--- src/rtl/uart_pkg.sv ---
// Shared UART definitions used by the transmitter and its receive-side counterpart.
package uart_pkg;

  typedef enum logic [1:0] {
    IDLE,
    START,
    DATA,
    STOP
  } uart_tx_state_t;

  localparam int DEFAULT_CLKS_PER_BIT = 5208;
  localparam int UART_DATA_BITS       = 8;

endpackage

--- src/rtl/uart_tx_if.sv ---
// Byte push handshake between the MCU core and the UART transmitter.
interface uart_tx_if;
  import uart_pkg::*;

  logic [UART_DATA_BITS-1:0] tx_data;
  logic                      tx_valid;
  logic                      tx_ready;

  modport master (
    output tx_data,
    output tx_valid,
    input  tx_ready
  );

  modport slave (
    input  tx_data,
    input  tx_valid,
    output tx_ready
  );

endinterface

--- src/rtl/uart_tx_fifo.sv ---
// Synchronous circular byte FIFO; full/empty derived from the occupancy count.
module uart_tx_fifo
  import uart_pkg::*;
#(
  parameter int FIFO_DEPTH_LOG2 = 4
) (
  input  logic                      clk,
  input  logic                      reset,
  input  logic                      push,
  input  logic                      pop,
  input  logic [UART_DATA_BITS-1:0] din,
  output logic [UART_DATA_BITS-1:0] dout,
  output logic [FIFO_DEPTH_LOG2:0]  count,
  output logic                      full,
  output logic                      empty
);

  localparam int DEPTH = 1 << FIFO_DEPTH_LOG2;

  logic [UART_DATA_BITS-1:0]  mem [DEPTH];
  logic [FIFO_DEPTH_LOG2-1:0] wr_ptr;
  logic [FIFO_DEPTH_LOG2-1:0] rd_ptr;
  logic                       do_push;
  logic                       do_pop;

  assign full    = (count == DEPTH[FIFO_DEPTH_LOG2:0]);
  assign empty   = (count == '0);
  assign do_push = push && !full;
  assign do_pop  = pop && !empty;
  assign dout    = mem[rd_ptr];

  // Pointers are exactly log2(depth) wide, so they wrap on their own.
  always_ff @(posedge clk) begin
    if (reset) begin
      wr_ptr <= '0;
      rd_ptr <= '0;
      count  <= '0;
    end else begin
      if (do_push) wr_ptr <= wr_ptr + 1'b1;
      if (do_pop)  rd_ptr <= rd_ptr + 1'b1;
      if (do_push && !do_pop)      count <= count + 1'b1;
      else if (!do_push && do_pop) count <= count - 1'b1;
    end
  end

  always_ff @(posedge clk) begin
    if (do_push) mem[wr_ptr] <= din;
  end

endmodule

--- src/rtl/uart_tx.sv ---
// UART transmitter (8 data bits, no parity, 1 or 2 stop bits) fed from a byte FIFO.
//
//   state | meaning
//   IDLE  | line high, waiting for a queued byte
//   START | start bit (low) for one bit period
//   DATA  | eight data bits, LSB first
//   STOP  | stop bit(s), high; chains straight into START if more bytes wait
module uart_tx
  import uart_pkg::*;
#(
  parameter int CLKS_PER_BIT    = DEFAULT_CLKS_PER_BIT,
  parameter int FIFO_DEPTH_LOG2 = 4,
  parameter int STOP_BITS       = 1
) (
  input  logic                     clk,
  input  logic                     reset,
  uart_tx_if.slave                 bus,
  output logic                     TXD,
  output logic                     busy,
  output logic [FIFO_DEPTH_LOG2:0] fifo_count,
  output logic                     overflow,
  input  logic                     overflow_clr
);

  localparam int CNT_W = $clog2(STOP_BITS * CLKS_PER_BIT);
  localparam logic [CNT_W-1:0] BIT_LOAD  = CNT_W'(CLKS_PER_BIT - 1);
  localparam logic [CNT_W-1:0] STOP_LOAD = CNT_W'(STOP_BITS * CLKS_PER_BIT - 1);
  localparam logic [2:0]       LAST_BIT  = 3'(UART_DATA_BITS - 1);

  uart_tx_state_t            state, state_n;
  logic [CNT_W-1:0]          baud_cnt, baud_n;
  logic [2:0]                bit_idx, bit_n;
  logic [UART_DATA_BITS-1:0] shift_reg, shift_n;
  logic                      txd_n;
  logic                      pop;
  logic                      baud_done;
  logic [UART_DATA_BITS-1:0] fifo_dout;
  logic                      fifo_full;
  logic                      fifo_empty;

  uart_tx_fifo #(
    .FIFO_DEPTH_LOG2(FIFO_DEPTH_LOG2)
  ) u_fifo (
    .clk   (clk),
    .reset (reset),
    .push  (bus.tx_valid),
    .pop   (pop),
    .din   (bus.tx_data),
    .dout  (fifo_dout),
    .count (fifo_count),
    .full  (fifo_full),
    .empty (fifo_empty)
  );

  assign bus.tx_ready = !fifo_full;
  assign busy         = (state != IDLE) || !fifo_empty;
  assign baud_done    = (baud_cnt == '0);

  always_ff @(posedge clk) begin
    if (reset) begin
      state     <= IDLE;
      baud_cnt  <= '0;
      bit_idx   <= '0;
      shift_reg <= '0;
      TXD       <= 1'b1;
    end else begin
      state     <= state_n;
      baud_cnt  <= baud_n;
      bit_idx   <= bit_n;
      shift_reg <= shift_n;
      TXD       <= txd_n;
    end
  end

  always_comb begin
    state_n = state;
    baud_n  = baud_cnt;
    bit_n   = bit_idx;
    shift_n = shift_reg;
    txd_n   = TXD;
    pop     = 1'b0;
    case (state)
      IDLE: begin
        if (!fifo_empty) begin
          pop     = 1'b1;
          shift_n = fifo_dout;
          txd_n   = 1'b0;
          baud_n  = BIT_LOAD;
          state_n = START;
        end
      end
      START: begin
        if (baud_done) begin
          txd_n   = shift_reg[0];
          bit_n   = '0;
          baud_n  = BIT_LOAD;
          state_n = DATA;
        end else begin
          baud_n = baud_cnt - 1'b1;
        end
      end
      DATA: begin
        if (baud_done) begin
          if (bit_idx == LAST_BIT) begin
            txd_n   = 1'b1;
            baud_n  = STOP_LOAD;
            state_n = STOP;
          end else begin
            shift_n = shift_reg >> 1;
            txd_n   = shift_reg[1];
            bit_n   = bit_idx + 1'b1;
            baud_n  = BIT_LOAD;
          end
        end else begin
          baud_n = baud_cnt - 1'b1;
        end
      end
      STOP: begin
        // Back-to-back frames: the next start bit follows the stop bit directly.
        if (baud_done) begin
          if (!fifo_empty) begin
            pop     = 1'b1;
            shift_n = fifo_dout;
            txd_n   = 1'b0;
            baud_n  = BIT_LOAD;
            state_n = START;
          end else begin
            state_n = IDLE;
          end
        end else begin
          baud_n = baud_cnt - 1'b1;
        end
      end
      default: state_n = IDLE;
    endcase
  end

  // A push against a full FIFO wins over a same-cycle clear.
  always_ff @(posedge clk) begin
    if (reset)                             overflow <= 1'b0;
    else if (bus.tx_valid && fifo_full)    overflow <= 1'b1;
    else if (overflow_clr)                 overflow <= 1'b0;
  end

endmodule
--- src/flat_wrapper.sv ---
// flat-port wrapper written by rule: the top's interface ports become plain ports
module uart_tx_flat import uart_pkg::*;
#(
  parameter int CLKS_PER_BIT    = DEFAULT_CLKS_PER_BIT,
  parameter int FIFO_DEPTH_LOG2 = 4,
  parameter int STOP_BITS       = 1
)
  (clk, reset, TXD, busy, fifo_count, overflow, overflow_clr, bus_tx_data, bus_tx_valid, bus_tx_ready);
  uart_tx_if bus_i ();
  input  logic clk;
  input  logic reset;
  output logic TXD;
  output logic busy;
  output logic [FIFO_DEPTH_LOG2:0] fifo_count;
  output logic overflow;
  input  logic overflow_clr;
  input wire logic [$bits(bus_i.tx_data)-1:0] bus_tx_data;
  input wire logic [$bits(bus_i.tx_valid)-1:0] bus_tx_valid;
  output wire logic [$bits(bus_i.tx_ready)-1:0] bus_tx_ready;
  assign bus_i.tx_data = bus_tx_data;
  assign bus_i.tx_valid = bus_tx_valid;
  assign bus_tx_ready = bus_i.tx_ready;
  uart_tx #(.CLKS_PER_BIT(CLKS_PER_BIT), .FIFO_DEPTH_LOG2(FIFO_DEPTH_LOG2), .STOP_BITS(STOP_BITS)) u_core (.clk(clk), .reset(reset), .bus(bus_i), .TXD(TXD), .busy(busy), .fifo_count(fifo_count), .overflow(overflow), .overflow_clr(overflow_clr));
endmodule
--- config.mk ---
export PLATFORM = asap7
export DESIGN_NAME = uart_tx_flat
export DESIGN_NICKNAME = d
export VERILOG_FILES = /design/src/rtl/uart_pkg.sv /design/src/rtl/uart_tx_if.sv /design/src/rtl/uart_tx_fifo.sv /design/src/rtl/uart_tx.sv /design/src/flat_wrapper.sv
export SDC_FILE = /design/constraint.sdc
export NUM_CORES = 1
export LEC_CHECK = 0
export ABC_AREA = 0
export BUFFER_PORTS_ARGS = -buffer_cell BUFx2_ASAP7_75t_R
export CORE_MARGIN = 1.2
export CORE_UTILIZATION = 55
export CORNER = BC
export DETAILED_ROUTE_END_ITERATION = 12
export PLACE_DENSITY = 0.74
export SYNTH_ARGS = -nofsm -noshare
export SYNTH_HDL_FRONTEND = slang
export SYNTH_SLANG_ARGS = --single-unit
--- constraint.sdc ---
# times in ps, capacitances in fF
create_clock -name clk -period 698 [get_ports clk]
set_input_delay 209.4 -clock clk [delete_from_list [all_inputs] [get_ports clk]]
set_output_delay 209.4 -clock clk [all_outputs]
set_load 1 [all_outputs]
Yosys cells after proc, flatten, opt, wreduce, memory -nomap -nowiden
Memories as Yosys holds them, arrays and structs flattened. A register that Yosys moved wholly into a read port is not among the register bits. Cells that the tools add are included.

Memories kept: 1. RAM bits: 128. Output and inout bits: 9. Bits in registers: 41. Word-level logic and storage cells: 87. Input port bits: 12.

Add/sub/neg operators: 6. Reduce and logical (&&, ||, !) cells: 23. Eq/ne operators: 11. Muxes and demuxes: 37.

Memory list: u_core.u_fifo.mem (words 16, bits a word 8, rd ports 1, clocked after Yosys merged registers in 1, write ports 1, RTL line uart_tx_fifo.sv:20) `logic [UART_DATA_BITS-1:0] mem [DEPTH];`.

Operators by type and width (count): $mux 13 (3); $pmux 13 s3 (1); $mux 8 (4); $pmux 8 s3 (1); $logic_not 13->1 (1); $sub 13x1->13 const B (1); $mux 1 (12); $mux 2 (5); $mux 5 (2); $mux 3 (3); $add 4x1->4 const B (2); $mux 4 (2); $ne 2x1->1 const B (4); $pmux 2 s4 (1); $reduce_and 4->1 (2); $reduce_bool 2->1 (4); $pmux 3 s2 (1); $add 5x1->5 const B (1); $eq 5x5->1 const B (1); $logic_and 1x1->1 (5); $logic_not 5->1 (1); $reduce_and 5->1 (1); $sub 5x1->5 const B (1); $eq 2x2->1 const B (2); other kinds (12) (16).

Logic depth before layout (Yosys ltp)
Gate-level depths: netlist of the first run.

Word-level depth: 8. Mapped depth: 12. Depth with buffers taken out: 10.

By module
Synthesis of the first run repeated with hierarchy kept, for this count alone.

Cells, all modules: 982. Area total of the unflattened synthesis: 123.478 um2.

Modules (own cells, without submodules): uart_tx_fifo (cells an instance 788, times used 1, area each 99.217 um2, seq. area each 42.282 um2); uart_tx (cells an instance 194, times used 1, area each 24.261 um2, seq. area each 8.165 um2).

Least setup slack after synthesis of the first run
Ideal clock, no wire load.

Kind: input-to-reg. From: input bus_tx_valid. To: register u_core.u_fifo.count[4]. Buffers on the path: 1. Library setup time: 14.9 ps. Stages on the path: 11. Setup slack: 288.4 ps. Required time: 683.1 ps. Arrival: 394.7 ps. Path through: INVx1 > AOI21x1 > OA211x2 > BUFx6f > FAx1 > INVx1 > AND3x1 > AND2x2 > AO32x1 > XNOR2x1 > AND2x4.

Cells in the longest elaborated chain, start to end: 4. Elaborated cells on any way between the ends: 6. Those cells by class: mux (1); reduce/logical (5).

RTL lines: start: declaration (RTL line flat_wrapper.sv:18) `input wire logic [$bits(bus_i.tx_valid)-1:0] bus_tx_valid;`; $logic_and 1x1->1 * (RTL line uart_tx_fifo.sv:28) `assign do_push = push && !full;`; $logic_not 1->1 (RTL line uart_tx_fifo.sv:42) `else if (!do_push && do_pop) count <= count - 1'b1;`; $logic_and 1x1->1 (RTL line uart_tx_fifo.sv:42); $reduce_bool 2->1 (no source line); end signal: assignment (RTL line uart_tx_fifo.sv:41) `if (do_push && !do_pop) count <= count + 1'b1;`; end signal: assignment (RTL line uart_tx_fifo.sv:42); end: declaration (RTL line uart_tx_fifo.sv:13) `output logic [FIFO_DEPTH_LOG2:0] count,`.

Every way passes the cells marked *; elsewhere a longest branch is shown, timed or not. A chain may end at the register's enable or synchronous reset.

Final worst setup path of the first run
From: register u_core.state[1]. To: output busy.

Cells in the longest elaborated chain, start to end: 2.

RTL lines: start: declaration (RTL line uart_tx.sv:30) `uart_tx_state_t state, state_n;`; start signal: assignment (RTL line uart_tx.sv:67) `state <= state_n;`; $reduce_bool 2->1 (RTL line uart_tx.sv:56) `assign busy = (state != IDLE) || !fifo_empty;`; $logic_or 1x1->1 (RTL line uart_tx.sv:56); end: declaration (RTL line flat_wrapper.sv:13) `output logic busy;`.

Every way passes these cells.

==> results.json, run 1 <==
{
  "finalCritPeriodShare": 0.614,
  "numPortBuffers": 20,
  "drt-initial-drc-count": 211,
  "path_class": "reg -> out",
  "critical_path.slowest_cell": "DFFHQNx1",
  "cts_max_level": 4,
  "rows": 54,
  "cts_tree": "done",
  "drc": 0,
  "leakagePower_nw": 81.1,
  "hold_class": "reg -> reg",
  "worst_clock_skew_ps": 5.66,
  "power_density_nw_per_um2": 12700,
  "drtAntennaViolNets": 0,
  "start_util": 0.565,
  "clock_latency_ps": 65,
  "cts_buffers": 17,
  "tightestPinTransition_ps": 213,
  "yosys.area_share.simple": 0.250,
  "slew_headroom": 0.334,
  "cp-end-kind": "output pin",
  "synth_comb_area_leader": "simple AND/OR/NAND/NOR gates",
  "clock-root-buffer": "BUFx4",
  "place_area_um2": 121,
  "cp.arrival_ps": 220,
  "grt_overflow": 0,
  "ctsHoldBuffers": 0,
  "fmax_ghz": 2.33,
  "nets": 948,
  "first_global_vias": 7241,
  "syn_nets": 978,
  "synth_compound_area_frac": 0.239,
  "wl_per_cell_um": 2.09,
  "dpl.hpwl_um": 1410,
  "mostFrequentLayoutCells": "DFFHQNx1 (172), AO21x1 (141), NOR2x1 (122)",
  "tns_ps": 0,
  "peakVddDrop_mv": 4.73,
  "dp_slack_ps": 245,
  "ys_ff_latch": 173,
  "yosys.area_share.adder": 0.00167,
  "die_width_um": 17.3,
  "yosys.area_share.xor_xnor": 0.0199,
  "layout_commonest_cell": "DFFHQNx1",
  "max-cap-violations": 0,
  "path_cells": "AND2x2 -> NAND2x1 -> BUFx2",
  "vias_per_cell": 7.54,
  "crit_fanout": 12,
  "min_period_ps": 429,
  "critPathBufInv": 1,
  "drv_slew": 0,
  "area_growth_pct": 5.37,
  "drive_above_1_share": 0.231,
  "grt_max_degree": 66,
  "worstPathRequired_ps": 489,
  "synth_area_um2": 122,
  "postSynthAreaPerCell_um2": 0.127,
  "grt_use_total": 0.0917,
  "cts_sinks": 173,
  "cts_resized": 0,
  "hold_viol": 0,
  "timing.final.ws_setup_ps": 269,
  "start_kind": "flip-flop",
  "status": "finished clean",
  "critPathTopFamily": "flip-flops",
  "rsz0062_at_grt": "no",
  "synth_cells": 965,
  "dieArea_um2": 300,
  "core-area_um2": 217,
  "synthFlopType": "DFFHQNx1",
  "async_flop_share": 0,
  "yosysSeqAreaShare": 0.412,
  "clkTransAtPathRegs_ps": 15,
  "largest_register_ff_count": 128,
  "drt_pre_antenna_iters": 3,
  "yosysWarnings": 1,
  "synth.distinct_cells": 38,
  "setup_viol": 0,
  "design_area_um2": 129,
  "num_vias": 7958,
  "insertedDiodeCount": 0,
  "grt_pass1_wl_um": 3600,
  "gp_congestion": 0.561,
  "pin_count": 21,
  "slowest_delay_ps": 67,
  "finalWirelength_um": 2210,
  "die_h_um": 17.3,
  "clockBufferDepth": 2,
  "post-cts-setup-buffers": 0
}
logic make-up after synthesis:
group                    after synthesis
AND/OR/NAND/NOR                      336
AO/OA/AOI/OAI                        287
flip-flops                           173
buffers and inverters                153
XOR/XNOR                              15
adder cells (fa/ha/maj)                1
synthesized netlist by cell type, types with 3 or more instances:
cell | number | share of area
XNOR2x2 | 8 | 0.010
BUFx2 | 39 | 0.023
AND3x1 | 32 | 0.023
AO32x1 | 3 | 0.0029
NAND2x1 | 85 | 0.061
OR3x1 | 35 | 0.025
AND2x2 | 35 | 0.025
OA211x2 | 65 | 0.062
OA21x2 | 42 | 0.035
INVx1 | 81 | 0.029
AOI21x1 | 8 | 0.0076
AND5x1 | 3 | 0.0029
DFFHQNx1 | 173 | 0.41
AND4x1 | 9 | 0.0075
NOR2x1 | 122 | 0.087
OAI21x1 | 14 | 0.013
AO21x1 | 141 | 0.10
AO221x1 | 9 | 0.011
XOR2x2 | 5 | 0.0066
BUFx3 | 28 | 0.020
metal layers:
layer	track usage	up-vias	wire [um]
M1	-	3182	-
M2	0.219	4394	929
M3	0.188	341	1080
M4	0.0228	41	161
M5	0.0153	0	32
M6	0	0	0
M7	0	-	0
where the power goes:
| group | internal (mW) | total, mW | leakage [nW] | switching, mW |
|---|---|---|---|---|
| logic | 0.331 | 0.604 | 50.0 | 0.273 |
| clock network | 0.218 | 0.393 | 6.03 | 0.174 |
| registers | 0.536 | 0.636 | 25.0 | 0.0994 |
metrics by stage:
| step | power, mW | util | hold WS [ps] | instances |
|---|---|---|---|---|
| 2_1_floorplan | 1.20 | - | 38.0 | 965 |
| 3_3_place_gp | 1.25 | 0.561 | 40.0 | 1024 |
| 3_5_place_dp | 1.25 | 0.561 | 40.0 | 1024 |
| 4_1_cts | 1.63 | 0.596 | 40.6 | 1056 |
| 5_1_grt | 1.68 | 0.596 | 42.1 | 1056 |
| 6_report | 1.63 | 0.596 | 40.6 | 1056 |
worst paths after layout:
| path | startpoint | to | slack (ps) | cells after the start |
|---|---|---|---|---|
| setup / recovery | u_core.state[1] | busy | 269 | 3 |
| hold / removal | u_core.baud_cnt[12] | u_core.baud_cnt[12] | 41 | 1 |
| setup reg to reg | flip-flop | u_core.shift_reg[5] | 364 | 7 |
| hold reg to reg | u_core.baud_cnt[12] | u_core.baud_cnt[12] | 41 | 1 |
layout make-up:
class / count / area (um2)
Multi-Input combinational cell: 639 / 62.5
Timing Repair Buffer: 22 / 1.69
Clock buffer: 21 / 4.91
Inverter: 82 / 3.60
Clock inverter: 11 / 2.62
Tap cell: 108 / 3.15
Fill cell: 1134 / 87.6
Sequential cell: 173 / 50.5
(Power assumes the default switching activity.)
==> run 2, diff against run 1 <==
Clock period 698 ps to 417 ps, I/O delays scaled along.
==> results.json, run 2 (synthesis results as in run 1) <==
{
  "peakVddDrop_mv": 5.50,
  "largest_register_ff_count": 128,
  "rsz0062_at_grt": "no",
  "critPathTopFamily": "flip-flops",
  "critical_path.slowest_cell": "DFFHQNx1",
  "drt-initial-drc-count": 150,
  "drv_slew": 0,
  "gp_congestion": 0.560,
  "drive_above_1_share": 0.235,
  "clkTransAtPathRegs_ps": 14,
  "grt_pass1_wl_um": 3450,
  "leakagePower_nw": 81.2,
  "nets": 953,
  "drc": 0,
  "die_width_um": 17.3,
  "cp.arrival_ps": 219,
  "insertedDiodeCount": 0,
  "clock_latency_ps": 66,
  "status": "finished clean",
  "instances_no_fill": 1061,
  "drt_pre_antenna_iters": 4,
  "slowest_delay_ps": 67,
  "fmax_ghz": 2.91,
  "clock-root-buffer": "BUFx4",
  "slew_headroom": 0.602,
  "start_util": 0.565,
  "total_power_mw": 2.69,
  "tightestPinTransition_ps": 127,
  "grt_use_total": 0.0883,
  "dieArea_um2": 300,
  "cts_buffers": 17,
  "finalWirelength_um": 2170,
  "max-cap-violations": 0,
  "start_kind": "flip-flop",
  "numPortBuffers": 20,
  "worstPathRequired_ps": 292,
  "grt_overflow": 0,
  "finalCritPeriodShare": 0.825,
  "setup_viol": 0,
  "cp-end-kind": "output pin",
  "die_h_um": 17.3,
  "grt_max_degree": 55,
  "final_util": 0.596,
  "num_vias": 7929,
  "crit_fanout": 12,
  "layout_commonest_cell": "DFFHQNx1",
  "worst_clock_skew_ps": 5.22,
  "path_class": "reg -> out",
  "rows": 54,
  "cts_max_level": 4,
  "clockBufferDepth": 2,
  "pin_count": 21,
  "area_growth_pct": 5.42,
  "path_cells": "AND2x2 -> NAND2x1 -> BUFx2",
  "cts_tree": "done",
  "vias_per_cell": 7.47,
  "first_global_vias": 6918,
  "cts_sinks": 173,
  "place_inst": 1029,
  "hold_viol": 0,
  "post-cts-setup-buffers": 0,
  "dpl.hpwl_um": 1420,
  "hold_class": "reg -> reg",
  "ctsHoldBuffers": 0,
  "min_period_ps": 344,
  "mostFrequentLayoutCells": "DFFHQNx1 (172), AO21x1 (141), NOR2x1 (122)",
  "core-area_um2": 217,
  "critPathBufInv": 1,
  "drtAntennaViolNets": 0,
  "wl_per_cell_um": 2.05,
  "cts_resized": 0,
  "power_density_nw_per_um2": 20900,
  "tns_ps": 0
}
## run 2: cell types whose count changed in the layout (fill, tap and decap cells not counted), sizes merged
cell,before,now
BUF,43,47
INV,87,88
## run 2: report_power, final
| part | internal, mW | switching [mW] | leakage (nW) |
|---|---|---|---|
| clock | 0.326 | 0.289 | 5.54 |
| combinational | 0.555 | 0.481 | 50.6 |
| sequential | 0.897 | 0.144 | 25.0 |
| total | 1.78 | 0.915 | 81.2 |
## run 2: worst paths after layout
kind / startpoint / endpoint / slack [ps] / depth (start not counted)
worst max-delay path: u_core.state[1] / busy / 73 / 3
worst min-delay path: u_core.baud_cnt[12] / u_core.baud_cnt[12] / 40 / 1
worst max register to register: u_core.state[1] / u_core.u_fifo.count[4] / 111 / 10
worst min register to register: u_core.baud_cnt[12] / u_core.baud_cnt[12] / 40 / 1
## run 2: per-layer routing
| metal | vias up | GRT usage | wire length [um] |
|---|---|---|---|
| M1 | 3193 | - | - |
| M2 | 4359 | 0.219 | 916 |
| M3 | 340 | 0.174 | 1050 |
| M4 | 37 | 0.0206 | 174 |
| M5 | 0 | 0.0166 | 35 |
| M6 | 0 | 0 | 0 |
| M7 | - | 0 | 0 |
## run 2: per-stage QoR
step	area, um2	setup slack [ps]	hold WS, ps
finish	129	72.8	40.2
global placement	122	85.1	40.1
detailed placement	122	81.3	40.3
CTS	129	72.0	40.6
global route	129	64.8	42.1
floorplan	122	91.7	38.0
## run 2: area by class of cell
type                            count  area [um2]
Clock inverter                     12        2.74
Timing Repair Buffer               27        2.19
Fill cell                        1143        87.5
Inverter                           82        3.60
Multi-Input combinational cell    639        62.5
Clock buffer                       20        4.36
Sequential cell                   173        50.5
Tap cell                          108        3.15
